Note: the PDK is modified. The flow below ran on IHP SG13G2 with a modified .lib file, in which the cells' delays, pin capacitances and power were randomly rescaled. The results are therefore not those of the original IHP SG13G2. The other PDK files (.lef, .gds, wire RC) are unchanged.

$ cat config.mk
export PLATFORM = ihp-sg13g2
export DESIGN_NAME = shared_divider
export DESIGN_NICKNAME = d
export VERILOG_FILES = /design/src/rtl/shared_div_pkg.sv /design/src/rtl/shared_divider_rr_arbiter.sv /design/src/rtl/shared_divider.sv
export SDC_FILE = /design/constraint.sdc
export NUM_CORES = 1
export LEC_CHECK = 0
export BUFFER_PORTS_ARGS = -buffer_cell sg13g2_buf_4
export CAP_MARGIN = 20
export CORE_MARGIN = 30
export CORE_UTILIZATION = 35
export CTS_BUF_LIST = sg13g2_buf_2
export CTS_CLUSTER_DIAMETER = 120
export CTS_CLUSTER_SIZE = 8
export DETAILED_ROUTE_END_ITERATION = 8
export LIB_FILES = /design/modified/sg13g2_stdcell_typ_1p20V_25C.lib
export PLACE_DENSITY_LB_ADDON = 0.1
export SKIP_CTS_REPAIR_TIMING = 1
export SLEW_MARGIN = 20
export SYNTH_ARGS = -nofsm -noshare
export SYNTH_HDL_FRONTEND = slang
export SYNTH_SLANG_ARGS = --single-unit
export TNS_END_PERCENT = 100
$ cat constraint.sdc
create_clock -name clock -period 2.2 [get_ports clock]
set_input_delay 0.11 -clock clock [delete_from_list [all_inputs] [get_ports clock]]
set_output_delay 0.11 -clock clock [all_outputs]
set_load 0.02 [all_outputs]
$ cat src/rtl/shared_div_pkg.sv
// Shared definitions for the multi-client restoring divider: FSM encoding and
// default sizing.
package shared_div_pkg;

  typedef enum logic [1:0] {
    IDLE = 2'd0,
    RUN  = 2'd1,
    DONE = 2'd2
  } state_t;

  localparam int DEF_WIDTH = 26;
  localparam int DEF_N_CH  = 2;

endpackage

$ cat src/rtl/shared_divider_rr_arbiter.sv
// Combinational round-robin pick: the first requesting channel found after
// last_served, wrapping around, wins.
module rr_arbiter
  import shared_div_pkg::*;
#(
  parameter int N_CH = DEF_N_CH,
  parameter int IW   = $clog2(N_CH)
) (
  input  logic [N_CH-1:0] req,
  input  logic [IW-1:0]   last_served,
  output logic [IW-1:0]   grant,
  output logic            valid
);

  int          idx;
  logic [IW-1:0] idx_sel;

  // Walk offsets from farthest to nearest so the nearest requester wins.
  always_comb begin
    grant   = '0;
    valid   = 1'b0;
    idx     = 0;
    idx_sel = '0;
    for (int off = N_CH; off >= 1; off--) begin
      idx     = (int'(last_served) + off) % N_CH;
      idx_sel = IW'(idx);
      if (req[idx_sel]) begin
        grant = idx_sel;
        valid = 1'b1;
      end
    end
  end

endmodule

$ cat src/rtl/shared_divider.sv
// One restoring divider time-shared between N_CH clients; a request is
// granted round-robin and finishes WIDTH+1 enabled cycles later.
module shared_divider
  import shared_div_pkg::*;
#(
  parameter int WIDTH = DEF_WIDTH,
  parameter int N_CH  = DEF_N_CH
) (
  input  logic                    clock,
  input  logic                    reset,
  input  logic                    en,
  input  logic [N_CH-1:0]         req,
  input  logic [N_CH*WIDTH-1:0]   dividend,
  input  logic [N_CH*WIDTH-1:0]   divisor,
  output logic [WIDTH-1:0]        quotient,
  output logic [WIDTH-1:0]        remainder,
  output logic                    done,
  output logic [N_CH-1:0]         done_ch,
  output logic                    busy,
  output logic                    div_zero
);

  localparam int IW = $clog2(N_CH);
  localparam int CW = $clog2(WIDTH + 1);

  state_t            state_reg, state_next;
  logic [IW-1:0]     ch_reg, last_served_reg, grant;
  logic              grant_valid;
  logic [CW-1:0]     cnt_reg;
  logic [WIDTH-1:0]  dvd_reg, dvs_reg;
  logic [WIDTH:0]    rem_reg;
  logic [WIDTH-1:0]  quotient_reg, remainder_reg;
  logic              div_zero_reg;

  logic              last_step, q_bit;
  logic [WIDTH:0]    shifted, rem_step;
  logic [WIDTH-1:0]  dvd_step;

  rr_arbiter #(.N_CH(N_CH), .IW(IW)) u_arb (
    .req         (req),
    .last_served (last_served_reg),
    .grant       (grant),
    .valid       (grant_valid)
  );

  // dvd_reg shifts the dividend out at the top and collects quotient bits at
  // the bottom; after WIDTH steps it holds the quotient.
  always_comb begin
    shifted   = {rem_reg[WIDTH-1:0], dvd_reg[WIDTH-1]};
    q_bit     = (shifted >= {1'b0, dvs_reg});
    rem_step  = q_bit ? (shifted - {1'b0, dvs_reg}) : shifted;
    dvd_step  = {dvd_reg[WIDTH-2:0], q_bit};
    last_step = (cnt_reg == CW'(WIDTH - 1));
  end

  always_ff @(posedge clock or posedge reset) begin
    if (reset) state_reg <= IDLE;
    else if (en) state_reg <= state_next;
  end

  always_comb begin
    state_next = state_reg;
    case (state_reg)
      IDLE:    if (grant_valid) state_next = RUN;
      RUN:     if (last_step)   state_next = DONE;
      DONE:    state_next = IDLE;
      default: state_next = IDLE;
    endcase
  end

  always_comb begin
    busy    = (state_reg != IDLE);
    done    = (state_reg == DONE) && en;
    done_ch = '0;
    if (done) done_ch[ch_reg] = 1'b1;
  end

  // Results are captured on the final step so they are already stable
  // during the done cycle and then held until the next completion.
  always_ff @(posedge clock or posedge reset) begin
    if (reset) begin
      ch_reg          <= '0;
      last_served_reg <= IW'(N_CH - 1);
      cnt_reg         <= '0;
      dvd_reg         <= '0;
      dvs_reg         <= '0;
      rem_reg         <= '0;
      quotient_reg    <= '0;
      remainder_reg   <= '0;
      div_zero_reg    <= 1'b0;
    end else if (en) begin
      case (state_reg)
        IDLE: begin
          if (grant_valid) begin
            ch_reg  <= grant;
            dvd_reg <= dividend[grant*WIDTH +: WIDTH];
            dvs_reg <= divisor[grant*WIDTH +: WIDTH];
            rem_reg <= '0;
            cnt_reg <= '0;
          end
        end
        RUN: begin
          dvd_reg <= dvd_step;
          rem_reg <= rem_step;
          cnt_reg <= cnt_reg + 1'b1;
          if (last_step) begin
            quotient_reg  <= dvd_step;
            remainder_reg <= rem_step[WIDTH-1:0];
            div_zero_reg  <= (dvs_reg == '0);
          end
        end
        DONE: last_served_reg <= ch_reg;
        default: ;
      endcase
    end
  end

  assign quotient  = quotient_reg;
  assign remainder = remainder_reg;
  assign div_zero  = div_zero_reg;

endmodule

$ cat ihp-sg13g2_excerpts/config.mk
# From ihp-sg13g2/config.mk (excerpt)
# A value set with ?= is a default, which the design's own settings replace.
export DONT_USE_CELLS += \
sg13g2_lgcp_1 \
sg13g2_sighold \
sg13g2_slgcp_1 \
sg13g2_dfrbp_2
export CORE_MARGIN ?= 17.5
export PLACE_DENSITY ?= 0.65
export MIN_ROUTING_LAYER    ?= Metal2
export MAX_ROUTING_LAYER    ?= Metal5
$ cat ihp-sg13g2_excerpts/tech.lef
# From ihp-sg13g2/lef/sg13g2_tech.lef (excerpt)
LAYER Metal1
  TYPE ROUTING ;
  DIRECTION HORIZONTAL ;
  PITCH 0.42 ;
  WIDTH 0.16 ;
END Metal1
LAYER Metal2
  TYPE ROUTING ;
  DIRECTION VERTICAL ;
  PITCH 0.48 ;
  WIDTH 0.20 ;
END Metal2
LAYER Metal3
  TYPE ROUTING ;
  DIRECTION HORIZONTAL ;
  PITCH 0.42 ;
  WIDTH 0.20 ;
END Metal3
LAYER Metal4
  TYPE ROUTING ;
  DIRECTION VERTICAL ;
  PITCH 0.48 ;
  WIDTH 0.20 ;
END Metal4
LAYER Metal5
  TYPE ROUTING ;
  DIRECTION HORIZONTAL ;
  PITCH 0.42 ;
  WIDTH 0.20 ;
END Metal5
# From ihp-sg13g2/lef/sg13g2_stdcell.lef (excerpt)
SITE CoreSite
  CLASS CORE ;
  SIZE 0.48 BY 3.78 ;
END CoreSite
$ cat ihp-sg13g2_excerpts/setRC.tcl
# From ihp-sg13g2/setRC.tcl (excerpt)
# kohm/um and pF/um, for estimates until the routed wires are extracted.
set_layer_rc -layer Metal2 -resistance 2.53519E-03 -capacitance 1.69121E-04
set_layer_rc -layer Metal3 -resistance 1.54329E-03 -capacitance 1.82832E-04
set_layer_rc -layer Metal4 -resistance 6.31424E-04 -capacitance 1.66454E-04
set_layer_rc -layer Metal5 -resistance 6.84051E-04 -capacitance 8.57431E-05
set_wire_rc -signal -resistance 2.07259E-03 -capacitance 1.73072E-04
set_wire_rc -clock -resistance 2.48603E-03 -capacitance 1.44812E-04
$ cat ihp-sg13g2_excerpts/modified/cells.lib
/* modified .lib: these are not the original PDK's values */
/* An excerpt, not the whole library; the values are the modified ones that the flow read. Cells:
   for some kinds of gate, the type with the most instances after synthesis of the first run. It
   also covers part of the worst setup path after synthesis of the first run. Delay tables are given
   for some arcs of that path, cut to the rows and columns near its slews and loads. Where several
   tables fit an arc's edges, the slowest sets its delay; tables that set no delay on this path are
   left out. The other tables are samples, cut to their first index points. Everything else is left
   out. */
/* /design/modified/sg13g2_stdcell_typ_1p20V_25C.lib (modified) */
library (sg13g2_stdcell_typ_1p20V_25C) {
  delay_model : table_lookup;
  capacitive_load_unit (1,pf);
  leakage_power_unit : "1pW";
  time_unit : "1ns";
  voltage_unit : "1V";
  input_threshold_pct_fall : 50;
  input_threshold_pct_rise : 50;
  nom_voltage : 1.2;
  output_threshold_pct_fall : 50;
  output_threshold_pct_rise : 50;
  slew_lower_threshold_pct_fall : 20;
  slew_lower_threshold_pct_rise : 20;
  slew_upper_threshold_pct_fall : 80;
  slew_upper_threshold_pct_rise : 80;
  power_lut_template (POWER_7x7ds1) {
    variable_1 : input_transition_time;
    variable_2 : total_output_net_capacitance;
  }
  lu_table_template (TIMING_DELAY_7x7ds1) {
    variable_1 : input_net_transition;
    variable_2 : total_output_net_capacitance;
  }
  power_lut_template (passive_POWER_7x1ds1) {
    variable_1 : input_transition_time;
  }
  cell (sg13g2_a21oi_1) {
    area : 9.072;
    cell_leakage_power : 183.163;
    pin (Y) {
      direction : "output";
      function : "!((A1*A2)+B1)";
    }
    pin (A1) {
      direction : "input";
      capacitance : 0.00440032;
    }
    pin (A2) {
      direction : "input";
      capacitance : 0.00445226;
    }
    pin (B1) {
      direction : "input";
      capacitance : 0.0042023;
    }
  }
  cell (sg13g2_a21oi_2) {
    area : 14.5152;
    pin (Y) {
      direction : "output";
      function : "!((A1*A2)+B1)";
      timing () {
        related_pin : "A1";
        timing_sense : negative_unate;
        timing_type : combinational;
        cell_fall (TIMING_DELAY_7x7ds1) {
          index_1 ("0.0186, 0.0966");
          index_2 ("0.001, 0.0468");
          values ( \
            "0.0216567, 0.0801774", \
            "0.0382343, 0.105396" \
          );
        }
      }
    }
    pin (A1) {
      direction : "input";
      capacitance : 0.00848704;
    }
    pin (A2) {
      direction : "input";
      capacitance : 0.00887721;
    }
    pin (B1) {
      direction : "input";
      capacitance : 0.00823456;
    }
  }
  cell (sg13g2_and2_1) {
    area : 9.072;
    cell_leakage_power : 116.969;
    pin (X) {
      direction : "output";
      function : "(A*B)";
      timing () {
        related_pin : "A";
        timing_sense : positive_unate;
        timing_type : combinational;
        cell_rise (TIMING_DELAY_7x7ds1) {
          index_1 ("0.0186, 0.0966");
          index_2 ("0.001, 0.0234");
          values ( \
            "0.0424304, 0.0864525", \
            "0.0630318, 0.107677" \
          );
        }
      }
    }
    pin (A) {
      direction : "input";
      capacitance : 0.00368671;
    }
    pin (B) {
      direction : "input";
      capacitance : 0.00367737;
    }
  }
  cell (sg13g2_buf_1) {
    area : 7.2576;
    cell_leakage_power : 165.475;
    pin (X) {
      direction : "output";
      function : "A";
    }
    pin (A) {
      direction : "input";
      capacitance : 0.00226339;
    }
  }
  cell (sg13g2_buf_16) {
    area : 45.36;
    pin (X) {
      direction : "output";
      function : "A";
      timing () {
        related_pin : "A";
        timing_sense : positive_unate;
        timing_type : combinational;
        cell_fall (TIMING_DELAY_7x7ds1) {
          index_1 ("0.0186, 0.0966");
          index_2 ("0.001, 0.3744");
          values ( \
            "0.0391362, 0.0803272", \
            "0.0620973, 0.104091" \
          );
        }
      }
    }
    pin (A) {
      direction : "input";
      capacitance : 0.0170499;
    }
  }
  cell (sg13g2_dfrbpq_1) {
    area : 48.9888;
    cell_leakage_power : 684.091;
    pin (Q) {
      direction : "output";
      function : "IQ";
      timing () {
        related_pin : "CLK";
        timing_sense : non_unate;
        timing_type : rising_edge;
        cell_fall (TIMING_DELAY_7x7ds1) {
          index_1 ("0.0186, 0.0966, 0.174");
          index_2 ("0.001, 0.0234");
          values ( \
            "0.104914, 0.1422", \
            "0.130488, 0.16786", \
            "0.14768, 0.185033" \
          );
        }
      }
    }
    pin (CLK) {
      direction : "input";
      capacitance : 0.00312974;
      internal_power () {
        rise_power (passive_POWER_7x1ds1) {
          index_1 ("0.0186, 0.0966, 0.174");
          values ( \
            "0.00983165, 0.00948784, 0.00951134" \
          );
        }
      }
    }
    pin (D) {
      direction : "input";
      capacitance : 0.00160417;
    }
    pin (RESET_B) {
      direction : "input";
      capacitance : 0.00574793;
    }
    ff (IQ,IQN) {
      clear : "RESET_B'";
      clocked_on : "CLK";
      next_state : "D";
    }
  }
  cell (sg13g2_inv_1) {
    area : 5.4432;
    cell_leakage_power : 108.366;
    pin (Y) {
      direction : "output";
      function : "!(A)";
      timing () {
        related_pin : "A";
        timing_sense : negative_unate;
        timing_type : combinational;
        cell_rise (TIMING_DELAY_7x7ds1) {
          index_1 ("0.0186, 0.0966, 0.174");
          index_2 ("0.001, 0.0234");
          values ( \
            "0.0166574, 0.0687665", \
            "0.0322651, 0.103177", \
            "0.040062, 0.130434" \
          );
        }
      }
    }
    pin (A) {
      direction : "input";
      capacitance : 0.00352696;
    }
  }
  cell (sg13g2_mux2_1) {
    area : 18.144;
    cell_leakage_power : 285.753;
    pin (X) {
      direction : "output";
      function : "(!S*A0)+(S*A1)";
      timing () {
        related_pin : "A0";
        timing_sense : positive_unate;
        timing_type : combinational;
        cell_rise (TIMING_DELAY_7x7ds1) {
          index_1 ("0.0186, 0.0966, 0.174");
          index_2 ("0.001, 0.0234, 0.039");
          values ( \
            "0.049768, 0.0942547, 0.122218", \
            "0.0721395, 0.116836, 0.14486", \
            "0.0873632, 0.132622, 0.160736" \
          );
        }
      }
    }
    pin (A0) {
      direction : "input";
      capacitance : 0.00311422;
    }
    pin (A1) {
      direction : "input";
      capacitance : 0.00323076;
    }
    pin (S) {
      direction : "input";
      capacitance : 0.00565635;
    }
  }
  cell (sg13g2_nand2_1) {
    area : 7.2576;
    cell_leakage_power : 148.679;
    pin (Y) {
      direction : "output";
      function : "!(A*B)";
      internal_power () {
        related_pin : "B";
        rise_power (POWER_7x7ds1) {
          index_1 ("0.0186, 0.0966, 0.174");
          index_2 ("0.001, 0.0234");
          values ( \
            "0.00243605, 0.0026203", \
            "0.00224554, 0.0024503", \
            "0.00239083, 0.00237329" \
          );
        }
      }
    }
    pin (A) {
      direction : "input";
      capacitance : 0.00277049;
    }
    pin (B) {
      direction : "input";
      capacitance : 0.002859;
    }
  }
  cell (sg13g2_nand3_1) {
    area : 9.072;
    pin (Y) {
      direction : "output";
      function : "!(A*B*C)";
      timing () {
        related_pin : "B";
        timing_sense : negative_unate;
        timing_type : combinational;
        cell_rise (TIMING_DELAY_7x7ds1) {
          index_1 ("0.0186, 0.0966, 0.174");
          index_2 ("0.001, 0.0234");
          values ( \
            "0.0180177, 0.0567881", \
            "0.0347987, 0.083218", \
            "0.0439995, 0.104557" \
          );
        }
      }
    }
    pin (A) {
      direction : "input";
      capacitance : 0.00276458;
    }
    pin (B) {
      direction : "input";
      capacitance : 0.00288911;
    }
    pin (C) {
      direction : "input";
      capacitance : 0.00286;
    }
  }
  cell (sg13g2_nor2_1) {
    area : 7.2576;
    cell_leakage_power : 119.41;
    pin (Y) {
      direction : "output";
      function : "!(A+B)";
    }
    pin (A) {
      direction : "input";
      capacitance : 0.00443939;
    }
    pin (B) {
      direction : "input";
      capacitance : 0.00426183;
    }
  }
  cell (sg13g2_nor2b_2) {
    area : 12.7008;
    pin (Y) {
      direction : "output";
      function : "!(A+!B_N)";
      timing () {
        related_pin : "B_N";
        timing_sense : positive_unate;
        timing_type : combinational;
        cell_fall (TIMING_DELAY_7x7ds1) {
          index_1 ("0.0186, 0.0966");
          index_2 ("0.001, 0.0468, 0.078");
          values ( \
            "0.0714506, 0.132373, 0.169224", \
            "0.108977, 0.170969, 0.20789" \
          );
        }
      }
    }
    pin (A) {
      direction : "input";
      capacitance : 0.00828061;
    }
    pin (B_N) {
      direction : "input";
      capacitance : 0.00391349;
    }
  }
  cell (sg13g2_o21ai_1) {
    area : 9.072;
    cell_leakage_power : 153.234;
    pin (Y) {
      direction : "output";
      function : "!((A1+A2)*B1)";
      timing () {
        related_pin : "A1";
        timing_sense : negative_unate;
        timing_type : combinational;
        cell_rise (TIMING_DELAY_7x7ds1) {
          index_1 ("0.0186, 0.0966");
          index_2 ("0.001, 0.0234, 0.039");
          values ( \
            "0.0521364, 0.174429, 0.258168", \
            "0.0743717, 0.199705, 0.283664" \
          );
        }
      }
      internal_power () {
        related_pin : "B1";
        rise_power (POWER_7x7ds1) {
          index_1 ("0.0186, 0.0966, 0.174");
          index_2 ("0.001, 0.0234, 0.039");
          values ( \
            "0.00222672, 0.00290197, 0.00289195", \
            "0.00202507, 0.00259164, 0.00264287", \
            "0.00222003, 0.00240144, 0.00258072" \
          );
        }
      }
    }
    pin (A1) {
      direction : "input";
      capacitance : 0.0032704;
    }
    pin (A2) {
      direction : "input";
      capacitance : 0.00324038;
    }
    pin (B1) {
      direction : "input";
      capacitance : 0.00311334;
    }
  }
  cell (sg13g2_or2_2) {
    area : 10.8864;
    pin (X) {
      direction : "output";
      function : "(A+B)";
      timing () {
        related_pin : "A";
        timing_sense : positive_unate;
        timing_type : combinational;
        cell_rise (TIMING_DELAY_7x7ds1) {
          index_1 ("0.0186, 0.0966, 0.174");
          index_2 ("0.001, 0.0468");
          values ( \
            "0.0426095, 0.0884397", \
            "0.0691981, 0.11552", \
            "0.0873613, 0.135055" \
          );
        }
      }
    }
    pin (A) {
      direction : "input";
      capacitance : 0.00316836;
    }
    pin (B) {
      direction : "input";
      capacitance : 0.00294588;
    }
  }
  cell (sg13g2_or4_1) {
    area : 14.5152;
    cell_leakage_power : 119.145;
    pin (X) {
      direction : "output";
      function : "(A+B+C+D)";
    }
    pin (A) {
      direction : "input";
      capacitance : 0.00333833;
    }
    pin (B) {
      direction : "input";
      capacitance : 0.00322132;
    }
    pin (C) {
      direction : "input";
      capacitance : 0.00317906;
    }
    pin (D) {
      direction : "input";
      capacitance : 0.00307315;
    }
  }
  cell (sg13g2_xor2_1) {
    area : 14.5152;
    cell_leakage_power : 168.183;
    pin (X) {
      direction : "output";
      function : "(A^B)";
      timing () {
        related_pin : "B";
        timing_sense : positive_unate;
        timing_type : combinational;
        when : "!A";
        cell_rise (TIMING_DELAY_7x7ds1) {
          index_1 ("0.0186, 0.0966, 0.174");
          index_2 ("0.001, 0.0234");
          values ( \
            "0.059887, 0.162678", \
            "0.0849408, 0.189469", \
            "0.101974, 0.206563" \
          );
        }
      }
    }
    pin (A) {
      direction : "input";
      capacitance : 0.00649216;
    }
    pin (B) {
      direction : "input";
      capacitance : 0.00580324;
    }
  }
}
# results with the modified .lib
Word level (Yosys, flattened, before mapping)
Index checks and enable logic that the tools add are counted.
{"block": "classes", "n_addsub": 4, "multipliers": 1, "order_cmp": 5, "eq_ne": 5, "shifts": 2, "n_mux": 21, "reduce_logical": 11}
{"operator": "26-bit case mux with 2 select lines", "count": 2}
{"operator": "52-bit by 7-bit variable part select with 26-bit output", "count": 2}
{"operator": "26-bit 2-to-1 mux", "count": 3}
{"operator": "27-bit by 26-bit >= comparator with 1-bit output", "count": 1}
{"operator": "26-bit zero test", "count": 1}
{"operator": "26-bit subtractor", "count": 1}
{"operator": "3-bit AND reduction", "count": 4}
{"operator": "5-bit case mux with 2 select lines", "count": 1}
{"operator": "1-bit 2-to-1 mux", "count": 9}
{"operator": "1-bit by 2-bit less-than comparator with 1-bit output, second input constant", "count": 3}
{"operator": "2-bit 2-to-1 mux", "count": 3}
{"operator": "5-bit by 1-bit adder with 5-bit output, second input constant", "count": 1}
{"operator": "5-bit equality test, second input constant", "count": 1}
{"operator": "1-bit by 4-bit multiplier with 5-bit output, second input constant", "count": 1}
{"operator": "5-bit 2-to-1 mux", "count": 1}
{"operator": "2-bit inequality test, second input constant", "count": 2}
{"operator": "2-bit case mux with 2 select lines", "count": 1}
{"operator": "2-bit nonzero test", "count": 2}
{"operator": "1-bit adder, second input constant", "count": 2}
{"operator": "2-bit by 1-bit equality test with 1-bit output, second input constant", "count": 1}
{"operator": "2-bit equality test, second input constant", "count": 1}
{"operator": "1-bit logical AND", "count": 2}
{"operator": "2-bit zero test", "count": 1}
{"operator": "2-bit AND reduction", "count": 1}
{"operator": "other kinds (2)", "count": 2}
{"block": "word_totals", "register_bits": 140, "inputBits": 109, "output_inout_bits": 57, "word_cells": 59}

Longest topological paths before layout
Gate-level depths: netlist of the first run.
{"block": "logic_depth", "word_depth": 9, "mapped_depth": 15}

Cells and area by module
A second synthesis of the first run with hierarchy kept.
{"block": "hier_totals", "cells_unflattened": 1051, "area_unflattened_um2": 15487.4}
{"mod": "shared_divider", "n_inst": 1, "cells_per_inst": 1048, "area_each_um2": 15462.0, "seq_area_each_um2": 6858.4}
{"mod": "rr_arbiter", "n_inst": 1, "cells_per_inst": 3, "area_each_um2": 25.4, "seq_area_each_um2": 0.0}

Worst setup path after synthesis of the first run
Ideal clock, no wire load.
{"block": "synth_timing", "kind": "flip-flop to flip-flop", "start": "reg rem_reg[4]", "end": "reg remainder_reg[3] (netlist: remainder[3])", "setup_time_ps": 82, "arrival_ps": 1162, "required_time_ps": 2118, "path_slack_ps": 956, "stages_incl_launch_ff": 14, "cell_sequence": "dfrbpq_1 > nor2b_2 > o21ai_1 > nand2_2 > a221oi_1 > or2_2 > a21oi_2 > a221oi_1 > nand3b_1 > buf_4 > buf_16 > nand3_1 > xor2_1 > o21ai_1"}
{"block": "synth_via", "elab_chain_len": 2}
{"item": "start: declaration", "line": "shared_divider.sv:31", "rtl": "logic [WIDTH:0] rem_reg;"}
{"item": "start signal: assignment", "line": "shared_divider.sv:104", "rtl": "rem_reg <= rem_step;"}
{"item": "27-bit by 26-bit >= comparator with 1-bit output", "line": "shared_divider.sv:50", "rtl": "q_bit = (shifted >= {1'b0, dvs_reg});"}
{"item": "26-bit 2-to-1 mux", "line": "shared_divider.sv:51", "rtl": "rem_step = q_bit ? (shifted - {1'b0, dvs_reg}) : shifted;"}
{"item": "end signal: assignment", "line": "shared_divider.sv:108", "rtl": "remainder_reg <= rem_step[WIDTH-1:0];"}
{"item": "end: declaration", "line": "shared_divider.sv:32", "rtl": "logic [WIDTH-1:0] quotient_reg, remainder_reg;"}
Every way passes these cells.
A chain may end at the register's enable or synchronous reset.

Worst setup path in the final report of the first run
{"block": "layout_timing", "start": "reg dvs_reg[0]", "end": "reg remainder_reg[15] (netlist: remainder[15])"}
{"block": "layout_via", "elab_chain_len": 2, "elab_cells_between_ends": 3, "cone_classes": "1 x add/sub; 1 x order compare; 1 x mux"}
{"item": "start: declaration", "line": "shared_divider.sv:30", "rtl": "logic [WIDTH-1:0] dvd_reg, dvs_reg;"}
{"item": "start signal: assignment", "line": "shared_divider.sv:97", "rtl": "dvs_reg <= divisor[grant*WIDTH +: WIDTH];"}
{"item": "26-bit subtractor or 27-bit by 26-bit >= comparator with 1-bit output (tied branches)", "line": "shared_divider.sv:51, shared_divider.sv:50"}
{"item": "26-bit 2-to-1 mux (*)", "line": "shared_divider.sv:51"}
Mark *: on every way between the ends. The rest lies on a longest branch, timed or not.

The excerpt's cells in the synthesized netlist of the first run
{"lib_cell": "o21ai_1", "count": 141, "total_area_um2": 1279.2}
{"lib_cell": "dfrbpq_1", "count": 140, "total_area_um2": 6858.4}
{"lib_cell": "nand2_1", "count": 112, "total_area_um2": 812.9}
{"lib_cell": "buf_1", "count": 64, "total_area_um2": 464.5}
{"lib_cell": "a21oi_1", "count": 57, "total_area_um2": 517.1}
{"lib_cell": "inv_1", "count": 49, "total_area_um2": 266.7}
{"lib_cell": "nand3_1", "count": 43, "total_area_um2": 390.1}
{"lib_cell": "nor2_1", "count": 42, "total_area_um2": 304.8}
{"lib_cell": "xor2_1", "count": 29, "total_area_um2": 420.9}
{"lib_cell": "and2_1", "count": 24, "total_area_um2": 217.7}
{"lib_cell": "mux2_1", "count": 15, "total_area_um2": 272.2}
{"lib_cell": "or4_1", "count": 4, "total_area_um2": 58.1}
{"lib_cell": "nor2b_2", "count": 3, "total_area_um2": 38.1}
{"lib_cell": "buf_16", "count": 2, "total_area_um2": 90.7}
{"lib_cell": "a21oi_2", "count": 1, "total_area_um2": 14.5}
{"lib_cell": "or2_2", "count": 1, "total_area_um2": 10.9}
{"lib_cell": "other types (23)", "count": 264, "total_area_um2": 3117.0}
{"lib_cell": "total", "count": 991, "total_area_um2": 15133.8}

Cell delays on the worst setup path before layout of the first run
Ideal clock, no wire load.
{"block": "synth_path_start", "kind": "flip-flop to flip-flop", "launch_clock_arrival_ns": 0.0000}
{"lib_cell": "dfrbpq_1", "arc": "CLK to Q", "edges": "rise to fall", "in_slew_ns": 0.0000, "load_pF": 0.0183, "cell_delay_ns": 0.1276, "out_arrival_ns": 0.1276}
{"lib_cell": "nor2b_2", "arc": "B_N to Y", "edges": "fall to fall", "in_slew_ns": 0.0436, "load_pF": 0.0053, "cell_delay_ns": 0.0892, "out_arrival_ns": 0.2168}
{"lib_cell": "o21ai_1", "arc": "A1 to Y", "edges": "fall to rise", "in_slew_ns": 0.0273, "load_pF": 0.0132, "cell_delay_ns": 0.1215, "out_arrival_ns": 0.3383}
{"lib_cell": "nand2_2", "arc": "B to Y", "edges": "rise to fall", "in_slew_ns": 0.1284, "load_pF": 0.0161, "cell_delay_ns": 0.0626, "out_arrival_ns": 0.4008}
{"lib_cell": "a221oi_1", "arc": "A2 to Y", "edges": "fall to rise", "in_slew_ns": 0.0427, "load_pF": 0.0167, "cell_delay_ns": 0.1608, "out_arrival_ns": 0.5616}
{"lib_cell": "or2_2", "arc": "A to X", "edges": "rise to rise", "in_slew_ns": 0.1646, "load_pF": 0.0124, "cell_delay_ns": 0.0969, "out_arrival_ns": 0.6586}
{"lib_cell": "a21oi_2", "arc": "A1 to Y", "edges": "rise to fall", "in_slew_ns": 0.0284, "load_pF": 0.0087, "cell_delay_ns": 0.0338, "out_arrival_ns": 0.6923}
{"lib_cell": "a221oi_1", "arc": "A2 to Y", "edges": "fall to rise", "in_slew_ns": 0.0279, "load_pF": 0.0122, "cell_delay_ns": 0.1330, "out_arrival_ns": 0.8254}
{"lib_cell": "nand3b_1", "arc": "B to Y", "edges": "rise to fall", "in_slew_ns": 0.1317, "load_pF": 0.0036, "cell_delay_ns": 0.0646, "out_arrival_ns": 0.8900}
{"lib_cell": "buf_4", "arc": "A to X", "edges": "fall to fall", "in_slew_ns": 0.0421, "load_pF": 0.0474, "cell_delay_ns": 0.0658, "out_arrival_ns": 0.9557}
{"lib_cell": "buf_16", "arc": "A to X", "edges": "fall to fall", "in_slew_ns": 0.0314, "load_pF": 0.0304, "cell_delay_ns": 0.0462, "out_arrival_ns": 1.0019}
{"lib_cell": "nand3_1", "arc": "B to Y", "edges": "fall to rise", "in_slew_ns": 0.0137, "load_pF": 0.0059, "cell_delay_ns": 0.0253, "out_arrival_ns": 1.0272}
{"lib_cell": "xor2_1", "arc": "B to X", "edges": "rise to rise", "in_slew_ns": 0.0287, "load_pF": 0.0068, "cell_delay_ns": 0.0900, "out_arrival_ns": 1.1172}
{"lib_cell": "o21ai_1", "arc": "A2 to Y", "edges": "rise to fall", "in_slew_ns": 0.0691, "load_pF": 0.0016, "cell_delay_ns": 0.0446, "out_arrival_ns": 1.1618}
{"block": "synth_capture", "arrival_ns": 1.1618, "required_time_ns": 2.1176, "path_slack_ns": 0.9558}

# results with the modified .lib
==> qor.csv, run 1 <==
stage;metric;value;unit
setup_path;Crit. End Element;flop;
timing;Final min period;1.68;ns
setup_path;arrival time worst endpoint;1.85;ns
setup_path;CP max-delay cell;a221oi_1;
run;Max Cap Viol;0;
global_routing;GRT Util Overall;6.41;%
cells_and_area;fin cells;1261;
cts;clock slew at reported path FFs;0.04;ns
synthesis;synth unique cells;39;
cells_and_area;Antenna diodes;0;
cells_and_area;post-route cell area;18500;sq um
cts;CTS tree;done;
global_routing;first-pass GRT wire length;53600;um
synthesis;ys flop type;dfrbpq_1;
global_routing;pin count of the biggest net entering global routing;17;
drt;DRC errors left;0;
floorplanning;die area;71800;sq um
setup_path;Crit path top cell by count;a221oi_1;
pwr;sequential share of power;59.6;%
synthesis;sequential share of the synthesized area;45.3;%
timing;Tcrit/Tclk final;76.3;%
synthesis;synthesized area per cell;15.3;sq um
placement;Post-Place Cell Area;17200;sq um
synthesis;FF+latch count, synth;140;
cells_and_area;Synth-to-Final Area Change;22.0;%
floorplanning;initial core utilization;35.8;%
synthesis;cells after synthesis;991;
worst_hold_path;worst hold path type;in2reg;
cts;worst-case clock buffer depth;3;
cells_and_area;ratio of cells with drive above 1 in the final layout;18.0;%
synthesis;largest area contributor in the netlist;dfrbpq_1;
floorplanning;core area;42300;sq um
timing;Slew headroom;84.9;%
drt;post-route ant nets;0;
placement;placer congestion estimate;0.537;
run_status;status;finished, violations left;
pwr;combinational fraction of design power;19.4;%
pwr;Clk pwr share;21.0;%
placement;Buffers on Ports;165;
drt;DR iter-0 viols;344;
setup_path;CP max FO;8;
setup_path;crit path launch type;flop;
setup_path;CP peak stage delay;0.22;ns
synthesis;Synth area leaders;dfrbpq_1 (45%), o21ai_1 (8.5%), nand2_1 (5.4%);
placement;placed cell count;1155;
floorplanning;row cnt;54;
timing;Peak Freq;0.596;GHz
drt;Avg WL per Cell;28.3;um
cts;TritonCTS buffer count;49;
cts;Clock Tree Root;buf_2;
floorplanning;tapcell count;0;
cts;worst skew pair latency;0.26;ns
timing;Setup violations, final;0;
global_routing;vias in the first global route;7836;
synthesis;Yosys top cell area share;45.3;%
pwr;Pleak;2620;nW
timing;Final Hold Viols;0;
timing;Final TNS setup;0;ns
synthesis;most instantiated library cell after synthesis;o21ai_1;
setup_path;reg-to-reg slack, setup;0.52;ns
timing;Tightest Pin Transition;0.380;ns
pwr;VDD IR max;0.00483;V
drt;Via-to-Cell Ratio;5.87;
timing;WHS;0.0437;ns
timing;final worst clock skew;0.0131;ns
timing;RSZ-0062 raised after global routing;false;
cells_and_area;Final Net Count;1360;
synthesis;syn_nets;1100;
synthesis;commonest cells in the netlist;o21ai_1 (141), dfrbpq_1 (140), nand2_1 (112), nand2b_1 (65), buf_1 (64);
setup_path;cells along the critical path;nand2b_1, a221oi_1, o21ai_1, a221oi_1, or2_2, a21oi_2, a221oi_1, nand3b_1, buf_1, buf_1, nand3_1, xor2_1, o21ai_1;
cts;Num Clock Sinks;140;
synthesis;Post-Syn Area;15100;sq um
pwr;Switching Fraction;24.8;%
setup_path;Crit Path Class;reg2reg;
global_routing;antenna violations before repair;1;
global_routing;grt total ovfl;0;
floorplanning;die outline width;268;um
timing;Final Max Tran Viols;0;
floorplanning;Die Y;268;um
pwr;switching power;1.47;mW
pwr;Total Power;5.92;mW
drt;drt first pass iters;4;
timing;max-fanout violation count;1;
cts;H-Tree Depth;5;
placement;DP HPWL;28500;um
run_status;failing checks;max-fanout violations;
pwr;Internal Dissipation;4.45;mW
drt;vias after detailed routing;7402;
floorplanning;I/O Pins;166;
synthesis;Ys Warns;1;
setup_path;critical path required time;2.37;ns
pwr;PD cells;320;nW/um^2
drt;total wire length;35700;um
==> layout make-up <==
| cell class | count | area (sq um) |
|---|---|---|
| fill | 2687 | 23900 |
| multi-input combinational | 703 | 6980 |
| sequential | 140 | 6860 |
| timing repair buffer | 308 | 3840 |
| clock buffer | 49 | 445 |
| inverter | 49 | 269 |
| clock inverter | 12 | 65.3 |
==> per-stage QoR <==
stage	utilization, %	worst slack, ns
detailed placement	40.7	0.536
global placement	40.7	0.613
floorplan	-	0.896
global route	43.6	0.345
finish	43.6	0.522
CTS	41.9	0.519
==> placed cells by master (no fill, tap or decap), drive strengths merged <==
master | netlist | routed
a21o | 31 | 31
a21oi | 58 | 58
a221oi | 39 | 39
a22oi | 4 | 4
and2 | 24 | 24
and3 | 3 | 3
and4 | 1 | 1
buf | 96 | 312
dfrbpq | 140 | 140
dlygate4sd3 | 0 | 45
inv | 49 | 61
mux2 | 15 | 15
nand2 | 114 | 114
nand2b | 67 | 67
nand3 | 43 | 43
nand3b | 8 | 8
nand4 | 6 | 6
nor2 | 43 | 43
nor2b | 29 | 29
nor3 | 10 | 10
nor4 | 7 | 7
o21ai | 141 | 141
or2 | 4 | 4
or3 | 1 | 1
or4 | 4 | 4
xnor2 | 22 | 22
xor2 | 29 | 29
==> cells by family after synthesis <==
logic type                share of synthesized area, %
and+or+nand+nor                                   20.9
buffers and inverters                             8.54
muxes                                             1.80
xor gates and xnor gates                          4.89
DFF                                               45.3
AOI/OAI and AO/OA                                 18.6
==> power by group through the flow <==
stage	registers, mW	clock network (mW)	logic (mW)
floorplan	3.43	0	0.996
global placement	3.56	0	1.07
detailed placement	3.56	0	1.07
CTS	3.53	1.28	1.07
global route	3.55	1.40	1.26
finish	3.53	1.24	1.15
==> worst max-delay path: cells and delay by family (launching register included) <==
kind	cells	cell delay [ns]
XOR/XNOR	1	0.11
AND/OR/NAND/NOR	4	0.40
buffers and inverters	2	0.20
flip-flops	1	0.16
AO/OA/AOI/OAI	6	0.72
==> final timing paths <==
kind | start | to | cells after the start
worst min register to register | remainder[16] | remainder[16] | 2
worst max register to register | dvs_reg[0] | remainder[15] | 13
min in group asynchronous | reset | rem_reg[23] | 3
max in group asynchronous | reset | quotient[1] | 6
worst max-delay path | dvs_reg[0] | remainder[15] | 13
worst min-delay path | divisor[46] | dvs_reg[20] | 4
==> metal layers <==
metal | vias to the layer above | global-route usage [%] | wire [um]
Metal5 | - | 0 | 14
Metal3 | 84 | 10.8 | 16300
Metal1 | 3987 | - | -
Metal4 | 2 | 0 | 609
Metal2 | 3329 | 15.3 | 18700
Note: power is estimated with default switching activity, not from simulation.
==> run 2: changes to the inputs <==
- clock period: 2.2 -> 1.4 ns (I/O delays scaled with it)
# results with the modified .lib
==> qor.csv, run 2 (synthesis results as in run 1) <==
stage;metric;value;unit;change
run_status;status;finished, violations left;;
run_status;failing checks;max-fanout violations;;
cts;TritonCTS buffer count;49;;unchanged
pwr;Pleak;2530;nW;-3.4%
setup_path;Crit. End Element;flop;;
setup_path;Worst setup startpoint;rem_reg[0];;
cts;H-Tree Depth;5;;unchanged
global_routing;vias in the first global route;8128;;+3.7%
cts;clock slew at reported path FFs;0.05;ns;about the same
cts;CTS tree;done;;
setup_path;CP max FO;7;;-1
placement;Post-Place Cell Area;17600;sq um;+2.3%
cts;Num Clock Sinks;140;;unchanged
floorplanning;Die Y;268;um;unchanged
global_routing;grt total ovfl;0;;unchanged
drt;total wire length;37700;um;+5.8%
floorplanning;I/O Pins;166;;unchanged
setup_path;cells along the critical path;nand2b_2, a221oi_1, o21ai_1, a221oi_1, buf_2, or2_2, a21oi_2, a221oi_1, buf_1, nand3b_1, buf_2, buf_2, nand3_1, xor2_1, o21ai_1;;
setup_path;CP max-delay cell;dfrbpq_1;;
timing;max-fanout violation count;1;;unchanged
cts;worst skew pair latency;0.26;ns;about the same
drt;Via-to-Cell Ratio;5.81;;-1.1%
placement;placer congestion estimate;0.544;;+1.3%
setup_path;reg-to-reg startpoint;rem_reg[0];;
global_routing;antenna violations before repair;1;;unchanged
timing;final setup margin;0.0848;ns;-0.438 ns
timing;Peak Freq;0.760;GHz;+28%
placement;DP HPWL;29400;um;+3.3%
run;Max Cap Viol;0;;unchanged
timing;final worst clock skew;0.0168;ns;+0.00370 ns
pwr;VDD IR max;0.00689;V;+43%
timing;Final Max Tran Viols;0;;unchanged
floorplanning;die area;71800;sq um;unchanged
timing;Final Hold Viols;0;;unchanged
global_routing;first-pass GRT wire length;55900;um;+4.3%
drt;DR iter-0 viols;416;;+21%
cells_and_area;Final Net Count;1453;;+6.8%
pwr;PD cells;490;nW/um^2;+53%
floorplanning;row cnt;54;;unchanged
worst_hold_path;worst hold start;dividend[45];;
setup_path;Crit Path Class;reg2reg;;
setup_path;arrival time worst endpoint;1.49;ns;-0.36 ns
cells_and_area;commonest non-fill, non-tap cell in the layout;buf_4;;
cells_and_area;most frequent cells in the layout;buf_4 (167), o21ai_1 (141), buf_1 (140);;
worst_hold_path;worst hold path type;in2reg;;
global_routing;pin count of the biggest net entering global routing;17;;unchanged
setup_path;CP peak stage delay;0.13;ns;-0.09 ns
timing;Final min period;1.32;ns;-0.362 ns
timing;Slew headroom;87.3;%;+2.4 points
drt;drt first pass iters;5;;+1
cells_and_area;ratio of cells with drive above 1 in the final layout;19.9;%;+1.9 points
global_routing;GRT Util Overall;6.71;%;+0.31 points
drt;post-route ant nets;0;;unchanged
timing;Tcrit/Tclk final;93.9;%;+18 points
timing;Tightest Pin Transition;0.319;ns;-0.0610 ns
floorplanning;die outline width;268;um;unchanged
placement;dpl ws;0.0404;ns;-0.495 ns
cells_and_area;Fillers;2648;;-1.5%
cells_and_area;Antenna diodes;0;;unchanged
timing;WHS;0.0299;ns;-0.0138 ns
floorplanning;initial core utilization;35.8;%;unchanged
timing;RSZ-0062 raised after global routing;true;;
timing;Setup violations, final;0;;unchanged
drt;vias after detailed routing;7864;;+6.2%
drt;DRC errors left;0;;unchanged
drt;Avg WL per Cell;27.9;um;-1.5%
cells_and_area;post-route cell area;19500;sq um;+5.8%
cts;worst-case clock buffer depth;3;;unchanged
floorplanning;tapcell count;0;;unchanged
placement;Buffers on Ports;165;;unchanged
setup_path;critical path required time;1.58;ns;-0.79 ns
cells_and_area;Synth-to-Final Area Change;29.1;%;
setup_path;crit path launch type;flop;;
floorplanning;core area;42300;sq um;unchanged
cts;Clock Tree Root;buf_2;;
pwr;Total Power;9.56;mW;+62%
[run 2: worst max-delay path, delay by kind of cell, from the launching register on]
| family | cells | cell delay, ns |
|---|---|---|
| buf+inv | 4 | 0.27 |
| xor+xnor | 1 | 0.11 |
| flops | 1 | 0.13 |
| simple gates | 4 | 0.22 |
| compound gates | 6 | 0.49 |
[run 2: final cells by class]
| cell class | count | area, sq um | area share (%) |
|---|---|---|---|
| sequential | 140 | 6870 | 35.2 |
| clock buffer | 49 | 445 | 2.28 |
| multi-input combinational | 703 | 7020 | 35.9 |
| timing repair buffer | 401 | 4860 | 24.9 |
| clock inverter | 12 | 65.3 | 0.334 |
| inverter | 49 | 269 | 1.37 |
[run 2: per-layer routing]
| metal | wire, um | global-route usage (%) | part of all wire, % |
|---|---|---|---|
| Metal3 | 17500 | 11.6 | 46 |
| Metal4 | 743 | 0 | 2.0 |
| Metal2 | 19400 | 15.6 | 51 |
| Metal5 | 52 | 0 | 0.14 |
[run 2: path summary, 6_finish.rpt]
kind	slack, ns	cells after the start	endpoint
max	0.08	15	remainder[12]
min	0.03	5	dvd_reg[19]
max reg2reg	0.08	15	remainder[12]
min reg2reg	0.19	2	remainder[12]
max in group asynchronous	0.72	6	quotient[7]
min in group asynchronous	0.24	3	quotient[19]
[run 2: metrics by stage]
stage	TNS [ns]	util, %	cells
final	0	46.2	1354
after CTS	0	42.8	1266
after floorplan	0	-	991
after detailed placement	0	41.6	1205
after global placement	0	41.6	1205
after global routing	-0.0768	46.2	1354
[run 2: power breakdown]
part	internal, mW	switching [mW]
combinational	1.10	1.02
sequential	5.23	0.243
clock	0.839	1.13
